<file path="src/rtl/decode_buffer_stage_pkg.sv">
// Shared core types for the decode stage: raw instruction word, decoded
// micro-op entry, opcode constants and immediate extraction helpers.
package decode_buffer_stage_pkg;

    typedef logic [31:0] instruction_t;

    localparam logic [6:0] OPC_OP     = 7'b0110011;
    localparam logic [6:0] OPC_OP_IMM = 7'b0010011;
    localparam logic [6:0] OPC_LOAD   = 7'b0000011;
    localparam logic [6:0] OPC_STORE  = 7'b0100011;
    localparam logic [6:0] OPC_BRANCH = 7'b1100011;
    localparam logic [6:0] OPC_JAL    = 7'b1101111;
    localparam logic [6:0] OPC_LUI    = 7'b0110111;

    typedef enum logic [2:0] {
        UOP_ILLEGAL = 3'd0,
        UOP_ALU_REG = 3'd1,
        UOP_ALU_IMM = 3'd2,
        UOP_LOAD    = 3'd3,
        UOP_STORE   = 3'd4,
        UOP_BRANCH  = 3'd5,
        UOP_JUMP    = 3'd6,
        UOP_LUI     = 3'd7
    } uop_e;

    // rd is zero whenever writes_rd is clear, so consumers can use it as-is.
    typedef struct packed {
        logic [31:0] pc;
        uop_e        uop;
        logic [4:0]  rd;
        logic [4:0]  rs1;
        logic [4:0]  rs2;
        logic [2:0]  funct3;
        logic [31:0] imm;
        logic        writes_rd;
    } micro_code_t;

    function automatic logic [31:0] imm_i(input instruction_t inst);
        return {{20{inst[31]}}, inst[31:20]};
    endfunction

    function automatic logic [31:0] imm_s(input instruction_t inst);
        return {{20{inst[31]}}, inst[31:25], inst[11:7]};
    endfunction

    function automatic logic [31:0] imm_b(input instruction_t inst);
        return {{19{inst[31]}}, inst[31], inst[7], inst[30:25], inst[11:8], 1'b0};
    endfunction

    function automatic logic [31:0] imm_j(input instruction_t inst);
        return {{11{inst[31]}}, inst[31], inst[19:12], inst[20], inst[30:21], 1'b0};
    endfunction

    function automatic logic [31:0] imm_u(input instruction_t inst);
        return {inst[31:12], 12'b0};
    endfunction

endpackage

</file>
<file path="src/rtl/decode_buffer_stage_decoder.sv">
// Purely combinational instruction decoder feeding the buffer's write side.
module decoder
    import decode_buffer_stage_pkg::*;
(
    input  instruction_t inst,
    input  logic [31:0]  inst_pc,
    output micro_code_t  micro_code
);

    logic [6:0] opcode;

    always_comb begin
        opcode               = inst[6:0];
        micro_code           = '0;
        micro_code.pc        = inst_pc;
        micro_code.rd        = inst[11:7];
        micro_code.rs1       = inst[19:15];
        micro_code.rs2       = inst[24:20];
        micro_code.funct3    = inst[14:12];
        micro_code.uop       = UOP_ILLEGAL;
        micro_code.imm       = '0;
        micro_code.writes_rd = 1'b0;
        case (opcode)
            OPC_OP: begin
                micro_code.uop       = UOP_ALU_REG;
                micro_code.writes_rd = 1'b1;
            end
            OPC_OP_IMM: begin
                micro_code.uop       = UOP_ALU_IMM;
                micro_code.imm       = imm_i(inst);
                micro_code.writes_rd = 1'b1;
            end
            OPC_LOAD: begin
                micro_code.uop       = UOP_LOAD;
                micro_code.imm       = imm_i(inst);
                micro_code.writes_rd = 1'b1;
            end
            OPC_STORE: begin
                micro_code.uop = UOP_STORE;
                micro_code.imm = imm_s(inst);
            end
            OPC_BRANCH: begin
                micro_code.uop = UOP_BRANCH;
                micro_code.imm = imm_b(inst);
            end
            OPC_JAL: begin
                micro_code.uop       = UOP_JUMP;
                micro_code.imm       = imm_j(inst);
                micro_code.writes_rd = 1'b1;
            end
            OPC_LUI: begin
                micro_code.uop       = UOP_LUI;
                micro_code.imm       = imm_u(inst);
                micro_code.writes_rd = 1'b1;
            end
            default: begin
                micro_code.uop = UOP_ILLEGAL;
            end
        endcase
        // Non-writing micro-ops carry rd=0 so a stale field never looks like a hazard.
        if (!micro_code.writes_rd) begin
            micro_code.rd = '0;
        end
    end

endmodule

</file>
<file path="src/rtl/decode_buffer_stage.sv">
// Decode stage: decodes fetched instructions and queues the micro-ops in a
// small FIFO with one cycle of latency from fetch to downstream.
module decode_buffer_stage
    import decode_buffer_stage_pkg::*;
#(
    parameter int DEPTH       = 4,
    parameter bit RESET_READY = 1'b1
) (
    input  logic                         clk,
    input  logic                         rst_n,
    input  logic                         flush,
    input  logic                         inst_valid,
    output logic                         inst_ready,
    input  instruction_t                 inst,
    input  logic [31:0]                  inst_pc,
    output logic                         micro_code_valid,
    input  logic                         micro_code_ready,
    output micro_code_t                  micro_code,
    output logic [$clog2(DEPTH+1)-1:0]   occupancy
);

    localparam int PTR_W = $clog2(DEPTH);
    localparam int OCC_W = $clog2(DEPTH + 1);
    localparam logic [OCC_W-1:0] FULL_COUNT = OCC_W'(DEPTH);

    // Handshake: a transfer happens on a rising edge where valid && ready are
    // both high and flush is low; valid never waits on ready, and the sender
    // holds its payload stable until the transfer edge.

    micro_code_t       mem [DEPTH];
    micro_code_t       decoded;
    logic [PTR_W-1:0]  wr_ptr;
    logic [PTR_W-1:0]  rd_ptr;
    logic              first_cycle;
    logic              not_full;
    logic              not_empty;
    logic              do_enq;
    logic              do_deq;

    decoder u_decoder (
        .inst       (inst),
        .inst_pc    (inst_pc),
        .micro_code (decoded)
    );

    always_comb begin
        not_full         = (occupancy < FULL_COUNT);
        not_empty        = (occupancy != '0);
        inst_ready       = (first_cycle ? RESET_READY : not_full) && !flush;
        micro_code_valid = not_empty && !flush;
        do_enq           = inst_valid && inst_ready && rst_n;
        do_deq           = micro_code_valid && micro_code_ready && rst_n;
        micro_code       = mem[rd_ptr];
    end

    // first_cycle marks the cycle right after reset, where inst_ready is fixed.
    always_ff @(posedge clk) begin
        if (!rst_n) begin
            first_cycle <= 1'b1;
        end else begin
            first_cycle <= 1'b0;
        end
    end

    // Reset and flush both empty the queue; storage itself is never cleared.
    always_ff @(posedge clk) begin
        if (!rst_n || flush) begin
            wr_ptr    <= '0;
            rd_ptr    <= '0;
            occupancy <= '0;
        end else begin
            if (do_enq) begin
                wr_ptr <= wr_ptr + PTR_W'(1);
            end
            if (do_deq) begin
                rd_ptr <= rd_ptr + PTR_W'(1);
            end
            case ({do_enq, do_deq})
                2'b10:   occupancy <= occupancy + OCC_W'(1);
                2'b01:   occupancy <= occupancy - OCC_W'(1);
                default: occupancy <= occupancy;
            endcase
        end
    end

    always_ff @(posedge clk) begin
        if (do_enq) begin
            mem[wr_ptr] <= decoded;
        end
    end

endmodule

</file>
<file path="config.mk">
export PLATFORM = asap7
export DESIGN_NAME = decode_buffer_stage
export DESIGN_NICKNAME = d
export VERILOG_FILES = /design/src/rtl/decode_buffer_stage_pkg.sv /design/src/rtl/decode_buffer_stage_decoder.sv /design/src/rtl/decode_buffer_stage.sv
export SDC_FILE = /design/constraint.sdc
export NUM_CORES = 1
export LEC_CHECK = 0
export BUFFER_PORTS_ARGS = -buffer_cell BUFx2_ASAP7_75t_R
export CAP_MARGIN = 20
export CORE_MARGIN = 2
export CORE_UTILIZATION = 50
export CORNER = TC
export CTS_CLUSTER_DIAMETER = 15
export DETAILED_ROUTE_END_ITERATION = 16
export GPL_TIMING_DRIVEN = 0
export PLACE_DENSITY = 0.71
export SYNTH_ARGS = -nofsm -noshare
export SYNTH_HDL_FRONTEND = slang
export SYNTH_SLANG_ARGS = --single-unit
</file>
<file path="constraint.sdc">
# times in ps, capacitances in fF
create_clock -name clk -period 775 [get_ports clk]
set_input_delay 38.75 -clock clk [delete_from_list [all_inputs] [get_ports clk]]
set_output_delay 38.75 -clock clk [all_outputs]
set_load 1 [all_outputs]
</file>
# Word-level counts from Yosys, hierarchy flattened
# Memory sizes are Yosys's and may differ from the RTL's. A register that Yosys moved wholly into a read port is not among the register bits.
# Index checks and enable logic that the tools add are counted.
# Widths: inputs -> output; s select.
[totals]
register_bits = 8
mem_bits_rw = 344
in_bits = 69
out_inout_bits = 91
mem_count = 1
[op_classes]
add_sub_neg = 4
order_cmp = 1
n_eq_ne = 9
muxes = 11
reduce_logical = 13
[mem_list]
columns = ["name", "words", "width", "read_ports", "rd_clocked_by_memory_dff", "wr", "line", "source"]
rows = [
  ["mem", 4, 86, 1, 1, 1, "decode_buffer_stage.sv:30", "micro_code_t mem [DEPTH];"],
]
[ops]
columns = ["operator", "n"]
rows = [
  ["$pmux 32 s5", 1],
  ["$eq 7x6->1 const B", 3],
  ["$pmux 3 s7", 1],
  ["$eq 7x7->1 const B", 2],
  ["$eq 7x2->1 const B", 1],
  ["$eq 7x5->1 const B", 1],
  ["$logic_and 1x1->1", 6],
  ["$pmux 3 s2", 1],
  ["$mux 1", 5],
  ["$mux 5", 1],
  ["$reduce_or 5->1", 1],
  ["$add 2x1->2 const B", 2],
  ["$mux 2", 2],
  ["$add 3x1->3 const B", 1],
  ["$lt 3x3->1 const B", 1],
  ["$reduce_bool 3->1", 1],
  ["$sub 3x1->3 const B", 1],
  ["$eq 2x1->1 const B", 1],
  ["$eq 2x2->1 const B", 1],
  ["$logic_not 1->1", 2],
  ["$reduce_bool 2->1", 1],
  ["$reduce_or 2->1", 1],
  ["$logic_or 1x1->1", 1],
]

# Logic depth before layout (Yosys ltp)
# Gate-level depths: netlist of the first run.
[logic_depth]
ltp_word = 7
mapped_depth = 7
depth_no_buf = 5

# Hierarchy
# A second synthesis of the first run with hierarchy kept.
[unflattened]
hier_cells = 1937
hier_area_um2 = 238.602
[by_module_without_submodules]
columns = ["mod", "n_inst", "cells_per_inst", "area_each_um2", "seq_area_each_um2"]
rows = [
  ["decode_buffer_stage", 1, 1824, 228.090, 103.226],
  ["decoder", 1, 113, 10.512, 0.000],
]

# Worst setup path before layout of the first run
# Ideal clock, no wire load.
[synth_path]
path_kind = "reg-to-reg"
startpoint = "register wr_ptr[0]"
endpoint = "memory mem[3][10] (netlist name)"
t_arrival_ps = 236.8
required_ps = 756.3
path_slack_ps = 519.6
stages_incl_launch_ff = 8
synth_period_minus_slack_ps = 255.4
path_cell_list = "DFFHQNx1 > INVx1 > AND3x1 > AND3x1 > BUFx3 > BUFx3 > AND2x2 > AO22x2"
[synth_rtl]
columns = ["element", "line", "source"]
rows = [
  ["start: declaration", "decode_buffer_stage.sv:32", "logic [PTR_W-1:0] wr_ptr;"],
  ["start signal: assignment", "decode_buffer_stage.sv:73", "wr_ptr <= wr_ptr + PTR_W'(1);"],
  ["end: declaration", "decode_buffer_stage.sv:30", ""],
]
# No word-level cell before the write port.

==> results.json, run 1 <==
{
  "status": "finished, final reports clean",
  "place_area_um2": 254.2,
  "fin_tns_setup_ps": 0,
  "die_w_um": 25.83,
  "grt_pass1_vias": 16104,
  "drt_iter0_drc": 380,
  "slew_violations": 0,
  "grt_max_degree": 24,
  "min_period_ps": 426.8,
  "core_um2": 470.1,
  "cellPowerDensity_nw_per_um2": 4853,
  "htreeDepth": 1,
  "vias": 17737,
  "viasPerCell": 7.497,
  "first_pass_iters": 4,
  "grt_overflow_total": 0,
  "numCtsBuffers": 20,
  "p_leak_nw": 276.1,
  "worst-setup-path-type": "flop to primary output",
  "ys.flop_type": "DFFHQNx1",
  "place_ws_ps": 447.7,
  "setup_viol": 0,
  "syn_avg_cell_area_um2": 0.1251,
  "cts_tree": "done",
  "start_util": 0.5069,
  "clock_latency_ps": 92,
  "syn-cell-area_um2": 238.3,
  "drive_above_1_share": 0.3676,
  "design_area_um2": 270.6,
  "slew_headroom": 0.7041,
  "p_total_w": 0.001313,
  "arrival_ps": 388,
  "finalWorstSetupSlack_ps": 348.2,
  "dieArea_um2": 667.2,
  "dieHeight_um": 25.83,
  "rsz0062_at_grt": "false",
  "area_growth_pct": 13.55,
  "fin_nets": 2263,
  "ir_drop_v": 0.003467,
  "antenna_cells": 0,
  "postCtsSetupBuffers": 0,
  "cts.path.max_buffers": 3,
  "whs_ps": 4.501,
  "hp-start": "flush",
  "synthCells": 1904,
  "wl_mm": 6.151,
  "io_pins": 160,
  "drc": 0,
  "cts_root_buffer": "BUFx8",
  "setup.worst_path.start_class": "flop",
  "finalHoldViolations": 0,
  "gp_congestion": 0.5933,
  "grt_pass1_wl_mm": 9.111,
  "timing.rr.end": "mem[3][6]",
  "hpwlAfterDp_mm": 4.326,
  "cp-end-kind": "primary output",
  "skew_ps": 9.299,
  "cp_data_required_time_ps": 736,
  "async_flop_share": 0,
  "worstHoldPathCells": 4,
  "max_cap_violations": 0,
  "track_usage": 0.1062,
  "ys_types": 32,
  "max_freq_mhz": 2343,
  "ys_seq_elements": 354,
  "num_rows": 80,
  "wl_per_cell_um": 2.600,
  "ys_seq_area_frac": 0.4332,
  "cts_sinks": 354,
  "rrSetupSlack_ps": 475,
  "drtAntennaViolNets": 0,
  "min_path_type": "primary input to flop",
  "yosysWarnings": 1,
  "syn-num-nets": 1973,
  "period_share": 0.5507,
  "worstReg2RegStart": "wr_ptr[0]",
  "tightest_slew_ps": 94.70,
  "rr_worst_depth": 7,
  "io_buffers": 154,
  "worstPathMaxFanout": 10,
  "clk_pin_slew_ps": 18
}
==> area by class of cell <==
type | count | area, um2
clock buffer | 33 | 8.019
buffer | 148 | 12.87
inverter | 196 | 8.617
timing repair buffer | 268 | 19.54
multi-input combinational | 1206 | 113.6
fill | 2457 | 199.5
sequential | 354 | 103.2
tap | 160 | 4.666
clock inverter | 1 | 0.07290
==> synth_stat cells (32+ instances only) <==
library cell / instances / area share
AND2x2: 144 / 0.053
AND3x1: 56 / 0.021
AO21x1: 383 / 0.14
AOI22x1: 32 / 0.020
BUFx2: 101 / 0.031
DFFHQNx1: 354 / 0.43
INVx1: 193 / 0.035
NAND2x1: 124 / 0.046
NOR2x1: 220 / 0.081
OA211x2: 88 / 0.043
OA21x2: 44 / 0.019
OR3x2: 43 / 0.018
==> registers in the layout, summed over array words and instances (netlist names), named ones only <==
name,count
occupancy,3
first_cycle,1
mem,344
wr_ptr,2
rd_ptr,2
==> critical path, stage by stage, from the launching register on <==
cell and delay, ps:
DFFHQNx1 79, INVx1 34, BUFx2 43, BUFx2 40
OA211x2 44, AO21x1 28, BUFx2 23
==> timing repair <==
item	4_1_cts	5_1_grt
resized for setup	0	0
hold buffers	106	8
endpoints found under the hold margin	238	12
==> cells by family after synthesis <==
family | after synthesis | share of synthesized area
simple gates | 622 | 0.2325
compound gates | 579 | 0.2407
flops | 354 | 0.4332
buf+inv | 344 | 0.09019
xor+xnor | 5 | 0.003365
==> report_power, final <==
| group | internal, W | switching, W |
|---|---|---|
| Combinational | 0.000137 | 0.0000935 |
| Clock | 0.000214 | 0.000187 |
| Sequential | 0.000640 | 0.0000412 |
| Total | 0.000991 | 0.000322 |
==> routing by layer <==
layer	global-route usage	vias up	part of all wire	routed length [um]
M2	0.2521	9590	0.39	2373
M7	0	-	0	0
M6	0	0	0	0
M1	-	6819	-	-
M3	0.2147	1181	0.47	2878
M4	0.02845	147	0.12	718
M5	0.02042	0	0.029	180
==> stage by stage <==
| step | instances | util |
|---|---|---|
| after detailed placement | 2218 | 0.5407 |
| after global placement | 2218 | 0.5407 |
| after CTS | 2358 | 0.5744 |
| final | 2366 | 0.5756 |
| after floorplan | 1904 | - |
| after global routing | 2366 | 0.5756 |
==> cell usage in the layout, fill, tap and decap left out, types with 6 or more instances in the layout <==
master | Yosys | routed
AND2x2 | 144 | 144
AND3x1 | 56 | 56
AND4x1 | 6 | 6
AO21x1 | 383 | 383
AO22x1 | 6 | 6
AO22x2 | 18 | 18
AOI22x1 | 32 | 32
BUFx16f | 0 | 18
BUFx2 | 101 | 375
BUFx3 | 21 | 21
BUFx4f | 4 | 6
BUFx6f | 22 | 22
DFFHQNx1 | 354 | 354
INVx1 | 193 | 193
NAND2x1 | 124 | 124
NOR2x1 | 220 | 220
OA211x2 | 88 | 88
OA21x2 | 44 | 44
OR2x2 | 11 | 11
OR3x1 | 7 | 7
OR3x2 | 43 | 43
==> worst max-delay path by stage <==
stage / end / startpoint / slack (ps) / cells past startpoint
2_1_floorplan: mem[3][10] / wr_ptr[0] / 520 / 7
3_3_place_gp: micro_code[49] / flop / 449 / 6
3_5_place_dp: micro_code[53] / flop / 448 / 6
4_1_cts: micro_code[49] / flop / 346 / 6
5_1_grt: micro_code[53] / flop / 331 / 6
6_report: micro_code[49] / flop / 348 / 6
Note: power is estimated with default switching activity, not from simulation.
==> run 2: changes to the inputs <==
- clock period: 775 -> 430 ps (I/O delays scaled with it)
==> run 2 against run 1 <==
  * Via count is 3.0% higher
  * Worst setup slack worse by 330 ps
  * Critical path depth stayed put
  * Power is 82% higher
  * Sequential share of layout area is 1.0 points lower
  * Register-to-register slack worse by 350 ps
  * Design area is 2.8% higher
  * Global-route usage is 0.13 points higher
  * Combinational power is 90% higher
  * Critical path type unchanged
  * Largest cell class unchanged
  * Highest routed layer unchanged
==> results.json, run 2 (synthesis results as in run 1) <==
{
  "status": "finished, final reports clean",
  "num_rows": 80,
  "antenna_cells": 0,
  "grt_pass1_wl_mm": 9.252,
  "cp_data_required_time_ps": 409,
  "wl_mm": 6.229,
  "cts.path.max_buffers": 3,
  "grt_pass1_vias": 16585,
  "ir_drop_v": 0.005629,
  "drc": 0,
  "p_leak_nw": 285.3,
  "crit_slowest_cell": "DFFHQNx1",
  "largest_reg_flops": 344,
  "clk_pin_slew_ps": 18,
  "drt_iter0_drc": 417,
  "gp_congestion": 0.5933,
  "drtAntennaViolNets": 0,
  "period_share": 0.9513,
  "dr_wl_m3_mm": 2.960,
  "grt_overflow_total": 0,
  "hpwlAfterDp_mm": 4.326,
  "viasPerCell": 7.397,
  "max_freq_mhz": 2445,
  "worst-setup-path-type": "flop to primary output",
  "slew_violations": 0,
  "wl_per_cell_um": 2.523,
  "final_cells": 2469,
  "final_common_cell": "BUFx2",
  "fillerInstances": 2448,
  "grt_max_degree": 24,
  "cts_tree": "done",
  "finalHoldViolations": 0,
  "setup.worst_path.start_class": "flop",
  "skew_ps": 9.548,
  "first_pass_iters": 4,
  "dieHeight_um": 25.83,
  "cellPowerDensity_nw_per_um2": 8594,
  "top_regs": "mem x344, occupancy x3",
  "regMostFlops": "mem",
  "critPathTopFamily": "buffers and inverters",
  "wl_m2_mm": 2.367,
  "area_growth_pct": 16.70,
  "htreeDepth": 1,
  "arrival_ps": 388,
  "dp_cells": 2218,
  "min_path_type": "primary input to flop",
  "drive_above_1_share": 0.3958,
  "crit_path_cell_trace": "INVx1 -> BUFx2 -> BUFx2 -> OA211x2 -> AO21x1 -> BUFx2",
  "io_pins": 160,
  "die_w_um": 25.83,
  "max_cap_violations": 0,
  "start_util": 0.5069,
  "path_common_cell": "BUFx2",
  "wl_m4_um": 730,
  "fin_nets": 2366,
  "cts_root_buffer": "BUFx8",
  "numCtsBuffers": 20,
  "fin_tns_setup_ps": 0,
  "core_um2": 470.1,
  "io_buffers": 154,
  "min_period_ps": 409.0,
  "setup_viol": 0,
  "tightest_slew_ps": 96.05,
  "slew_headroom": 0.6999,
  "clock_latency_ps": 92,
  "cts_sinks": 354,
  "rsz0062_at_grt": "false",
  "vias": 18262,
  "worstPathMaxFanout": 10,
  "dieArea_um2": 667.2,
  "cts_resized": 0,
  "cpPeakStageDelay_ps": 78,
  "cp-end-kind": "primary output",
  "track_usage": 0.1075,
  "final_cell_mix": "BUFx2 (478), AO21x1 (383), DFFHQNx1 (354)",
  "worstPathBufferInverterCount": 4
}
-- run 2: cell types whose count changed in the layout (fill, tap and decap cells not counted) --
cell,before,now
BUFx2,375,478
-- run 2: power breakdown --
part | total (W) | switching (W) | internal (W)
combinational | 0.000438 | 0.000174 | 0.000264
clock | 0.000724 | 0.000338 | 0.000386
sequential | 0.00123 | 0.0000743 | 0.00115
total | 0.00239 | 0.000587 | 0.00180
-- run 2: path summary, 6_finish.rpt --
kind,start,endpoint,slack (ps),cells after the start
worst max-delay path,flop,micro_code[51],21,6
worst min-delay path,flush,rd_ptr[0],3,5
worst max register to register,occupancy[2],mem[0][8],126,8
worst min register to register,mem[0][20],mem[0][20],52,1
-- run 2: what timing repair did --
action                                 in CTS  in global routing
endpoints found under the hold margin     332                  4
setup buffers                               0                  0
hold buffers                              216                  1
-- run 2: area by class of cell --
| type | count | area, um2 | share of cell area |
|---|---|---|---|
| Multi-Input combinational cell | 1206 | 113.6 | 0.4084 |
| Clock buffer | 33 | 8.019 | 0.02884 |
| Sequential cell | 354 | 103.2 | 0.3712 |
| Inverter | 196 | 8.617 | 0.03099 |
| Timing Repair Buffer | 371 | 27.05 | 0.09726 |
| Buffer | 148 | 12.87 | 0.04630 |
| Tap cell | 160 | 4.666 | 0.01678 |
| Clock inverter | 1 | 0.07290 | 0.0002622 |
-- run 2: through the flow --
stage	instance area, um2	power [W]	worst slack (ps)	hold WS (ps)	util
5_1_grt	278.1	0.002445	3.310	0.8250	0.5916
6_report	278.1	0.002390	20.96	3.404	0.5916
2_1_floorplan	238.3	0.001554	174.6	14.84	-
3_3_place_gp	254.2	0.001652	121.5	39.21	0.5407
4_1_cts	278.0	0.002393	18.47	0.1600	0.5914
3_5_place_dp	254.2	0.001657	120.0	39.35	0.5407
-- run 2: per-layer routing --
| metal | global-route usage | part of all wire |
|---|---|---|
| M2 | 0.2557 | 0.38 |
| M7 | 0 | 0 |
| M6 | 0 | 0 |
| M3 | 0.2196 | 0.48 |
| M5 | 0.01989 | 0.027 |
| M4 | 0.02616 | 0.12 |
-- run 2: worst min-delay path, stage by stage --
cell and delay, ps:
BUFx2 13, BUFx2 18, INVx2 10, AND2x2 27, AND3x1 19
==> run 3: changes to the inputs <==
- SYNTH_HIERARCHICAL: default -> 1
- SYNTH_MINIMUM_KEEP_SIZE: default -> 0
- clock period: 430 -> 515 ps (I/O delays scaled with it)
==> run 3 against run 2 <==
  * Final cell count fell by 1.2%
  * Largest cell class unchanged
  * Register-to-register slack improved by 80 ps
  * Global-route usage fell by 0.50 points
  * Highest routed layer unchanged
  * Worst setup slack improved by 72 ps
  * Sequential power fell by 16%
  * Largest power group unchanged
  * Power fell by 17%
==> results.json, run 3 <==
{
  "min_period_ps": 421.6,
  "hold_buffers": 180,
  "antenna_cells": 0,
  "wl_m2_mm": 2.241,
  "crit_path_cell_trace": "INVx1 -> BUFx2 -> BUFx2 -> OA211x2 -> AO21x1 -> BUFx2",
  "crit_slowest_cell": "DFFHQNx1",
  "gp_congestion": 0.5912,
  "die_w_um": 25.84,
  "cts_resized": 0,
  "period_share": 0.8186,
  "hpwlAfterDp_mm": 4.120,
  "synth_top_area_cell": "DFFHQNx1",
  "wl_m4_um": 733,
  "area_growth_pct": 14.90,
  "arrival_ps": 396,
  "p_comb_frac": 0.173,
  "cts_tree": "done",
  "clock_latency_ps": 91,
  "ys_seq_elements": 354,
  "setup.worst_path.start_class": "flop",
  "min_path_type": "primary input to flop",
  "max_cap_violations": 0,
  "cts.path.max_buffers": 3,
  "slew_headroom": 0.7738,
  "drive_above_1_share": 0.3335,
  "fin_nets": 2335,
  "ys.flop_type": "DFFHQNx1",
  "critPathTopFamily": "buffers and inverters",
  "fin_util": 0.5832,
  "io_buffers": 127,
  "ir_drop_v": 0.004338,
  "status": "finished, final reports clean",
  "p_leak_nw": 273.0,
  "async_flop_share": 0,
  "whs_ps": 3.944,
  "start_util": 0.5076,
  "grt_max_degree": 25,
  "multi_input_area_um2": 112.1,
  "final_common_cell": "AO21x1",
  "io_pins": 160,
  "postCtsSetupBuffers": 0,
  "cp_data_required_time_ps": 489,
  "tightest_slew_ps": 72.39,
  "vias": 17592,
  "swShare": 0.2454,
  "worst-setup-path-type": "flop to primary output",
  "dp_cells": 2224,
  "drc": 0,
  "finalHoldViolations": 0,
  "ys_top_cells_by_count": "AO21x1 (430), DFFHQNx1 (354), NOR2x1 (343), INVx1 (186), NAND2x1 (173)",
  "fillerInstances": 2496,
  "intPower_w": 0.001498,
  "wl_per_cell_um": 2.436,
  "seq_area_um2": 103.2,
  "cp-end-kind": "primary output",
  "setup_viol": 0,
  "yosysMostFrequentCell": "AO21x1",
  "cellPowerDensity_nw_per_um2": 7243,
  "clk_pin_slew_ps": 19,
  "htreeDepth": 1,
  "grt_pass1_vias": 15805,
  "path_common_cell": "BUFx2",
  "syn_avg_cell_area_um2": 0.1232,
  "dieHeight_um": 25.84,
  "core_um2": 470.1,
  "final_cells": 2439,
  "skew_ps": 9.166,
  "worstPathBufferInverterCount": 4,
  "cts_sinks": 354,
  "cts_root_buffer": "BUFx8",
  "wl_mm": 5.942,
  "yosysWarnings": 33,
  "synth_top_area_frac": 0.4326,
  "first_pass_iters": 5,
  "track_usage": 0.1025,
  "p_switching_w": 0.0004873,
  "ys_types": 33,
  "grt_pass1_wl_mm": 8.833,
  "largest_reg_flops": 344,
  "seq_power_share": 0.520,
  "viasPerCell": 7.213,
  "final_cell_mix": "AO21x1 (430), BUFx2 (427), DFFHQNx1 (354)",
  "cpPeakStageDelay_ps": 80,
  "numCtsBuffers": 20,
  "worstPathMaxFanout": 10,
  "dr_wl_m3_mm": 2.836,
  "grt_overflow_total": 0,
  "fin_tns_setup_ps": 0,
  "syn-cell-area_um2": 238.6,
  "slew_violations": 0,
  "synthCells": 1937,
  "dieArea_um2": 667.9,
  "top_regs": "mem x344, occupancy x3",
  "ys_seq_area_frac": 0.4326,
  "drtAntennaViolNets": 0,
  "rsz0062_at_grt": "false",
  "max_freq_mhz": 2372,
  "drt_iter0_drc": 327,
  "synthTopCellsByArea": "DFFHQNx1 (43%), AO21x1 (16%), NOR2x1 (13%), NAND2x1 (6.3%), OA21x2 (4.2%)",
  "pwr-share-clk": 0.307,
  "num_rows": 80,
  "syn-num-nets": 2006,
  "regMostFlops": "mem"
}
[run 3: changes by cell type in the layout (fill, tap and decap cells not counted), moves of 32 or more]
| cell | change |
|---|---|
| BUFx2 | -51 |
| OA21x2 | +55 |
| NOR2x1 | +123 |
| AOI22x1 | -32 |
| NAND2x1 | +49 |
| AND3x1 | -48 |
| AND2x2 | -131 |
| AO21x1 | +47 |
| OR3x2 | -43 |
[run 3: final cells by class]
type | instances | share of cell area
clock inverter | 5 | 0.002340
inverter | 187 | 0.02989
buffer | 183 | 0.05504
multi-input combinational | 1213 | 0.4089
timing repair buffer | 307 | 0.08164
sequential | 354 | 0.3765
tap | 160 | 0.01702
clock buffer | 30 | 0.02867
[run 3: through the flow]
step	area (um2)	power (W)	worst slack, ps
after floorplan	238.6	0.001306	264.5
after CTS	274.1	0.001991	92.06
after global routing	274.1	0.002033	80.89
after global placement	252.5	0.001369	192.8
after detailed placement	252.5	0.001372	191.1
final	274.1	0.001986	93.45
[run 3: worst reg2reg max path, delay by kind of cell (launching register included)]
family / cells / stage delay (ps)
simple gates: 2 / 57
compound gates: 1 / 28
buf+inv: 5 / 145
flops: 1 / 66
[run 3: final timing paths]
path / startpoint / end / slack [ps] / cells past startpoint
hold reg to reg: mem[3][21] / mem[3][21] / 65 / 2
hold / removal: inst[25] / mem[2][6] / 4 / 4
setup / recovery: flop / micro_code[61] / 93 / 6
setup reg to reg: wr_ptr[0] / mem[1][57] / 207 / 8
[run 3: power groups by stage]
stage | Sequential, W | Combinational [W] | Clock (W)
CTS | 0.00103 | 0.000345 | 0.000612
finish | 0.00103 | 0.000343 | 0.000610
detailed placement | 0.00106 | 0.000312 | 0
global placement | 0.00106 | 0.000310 | 0
global route | 0.00104 | 0.000363 | 0.000633
floorplan | 0.00105 | 0.000252 | 0
[run 3: cell families after synthesis]
group	share of synthesized area
AO/OA/AOI/OAI	0.2577
AND/OR/NAND/NOR	0.2080
buffers and inverters	0.09759
flip-flops	0.4326
XOR/XNOR	0.004033
[run 3: routing by layer]
| metal | GRT usage | share of wire |
|---|---|---|
| M2 | 0.2416 | 0.38 |
| M3 | 0.2104 | 0.48 |
| M4 | 0.03165 | 0.12 |
| M5 | 0.01330 | 0.022 |
| M6 | 0 | 0 |
| M7 | 0 | 0 |
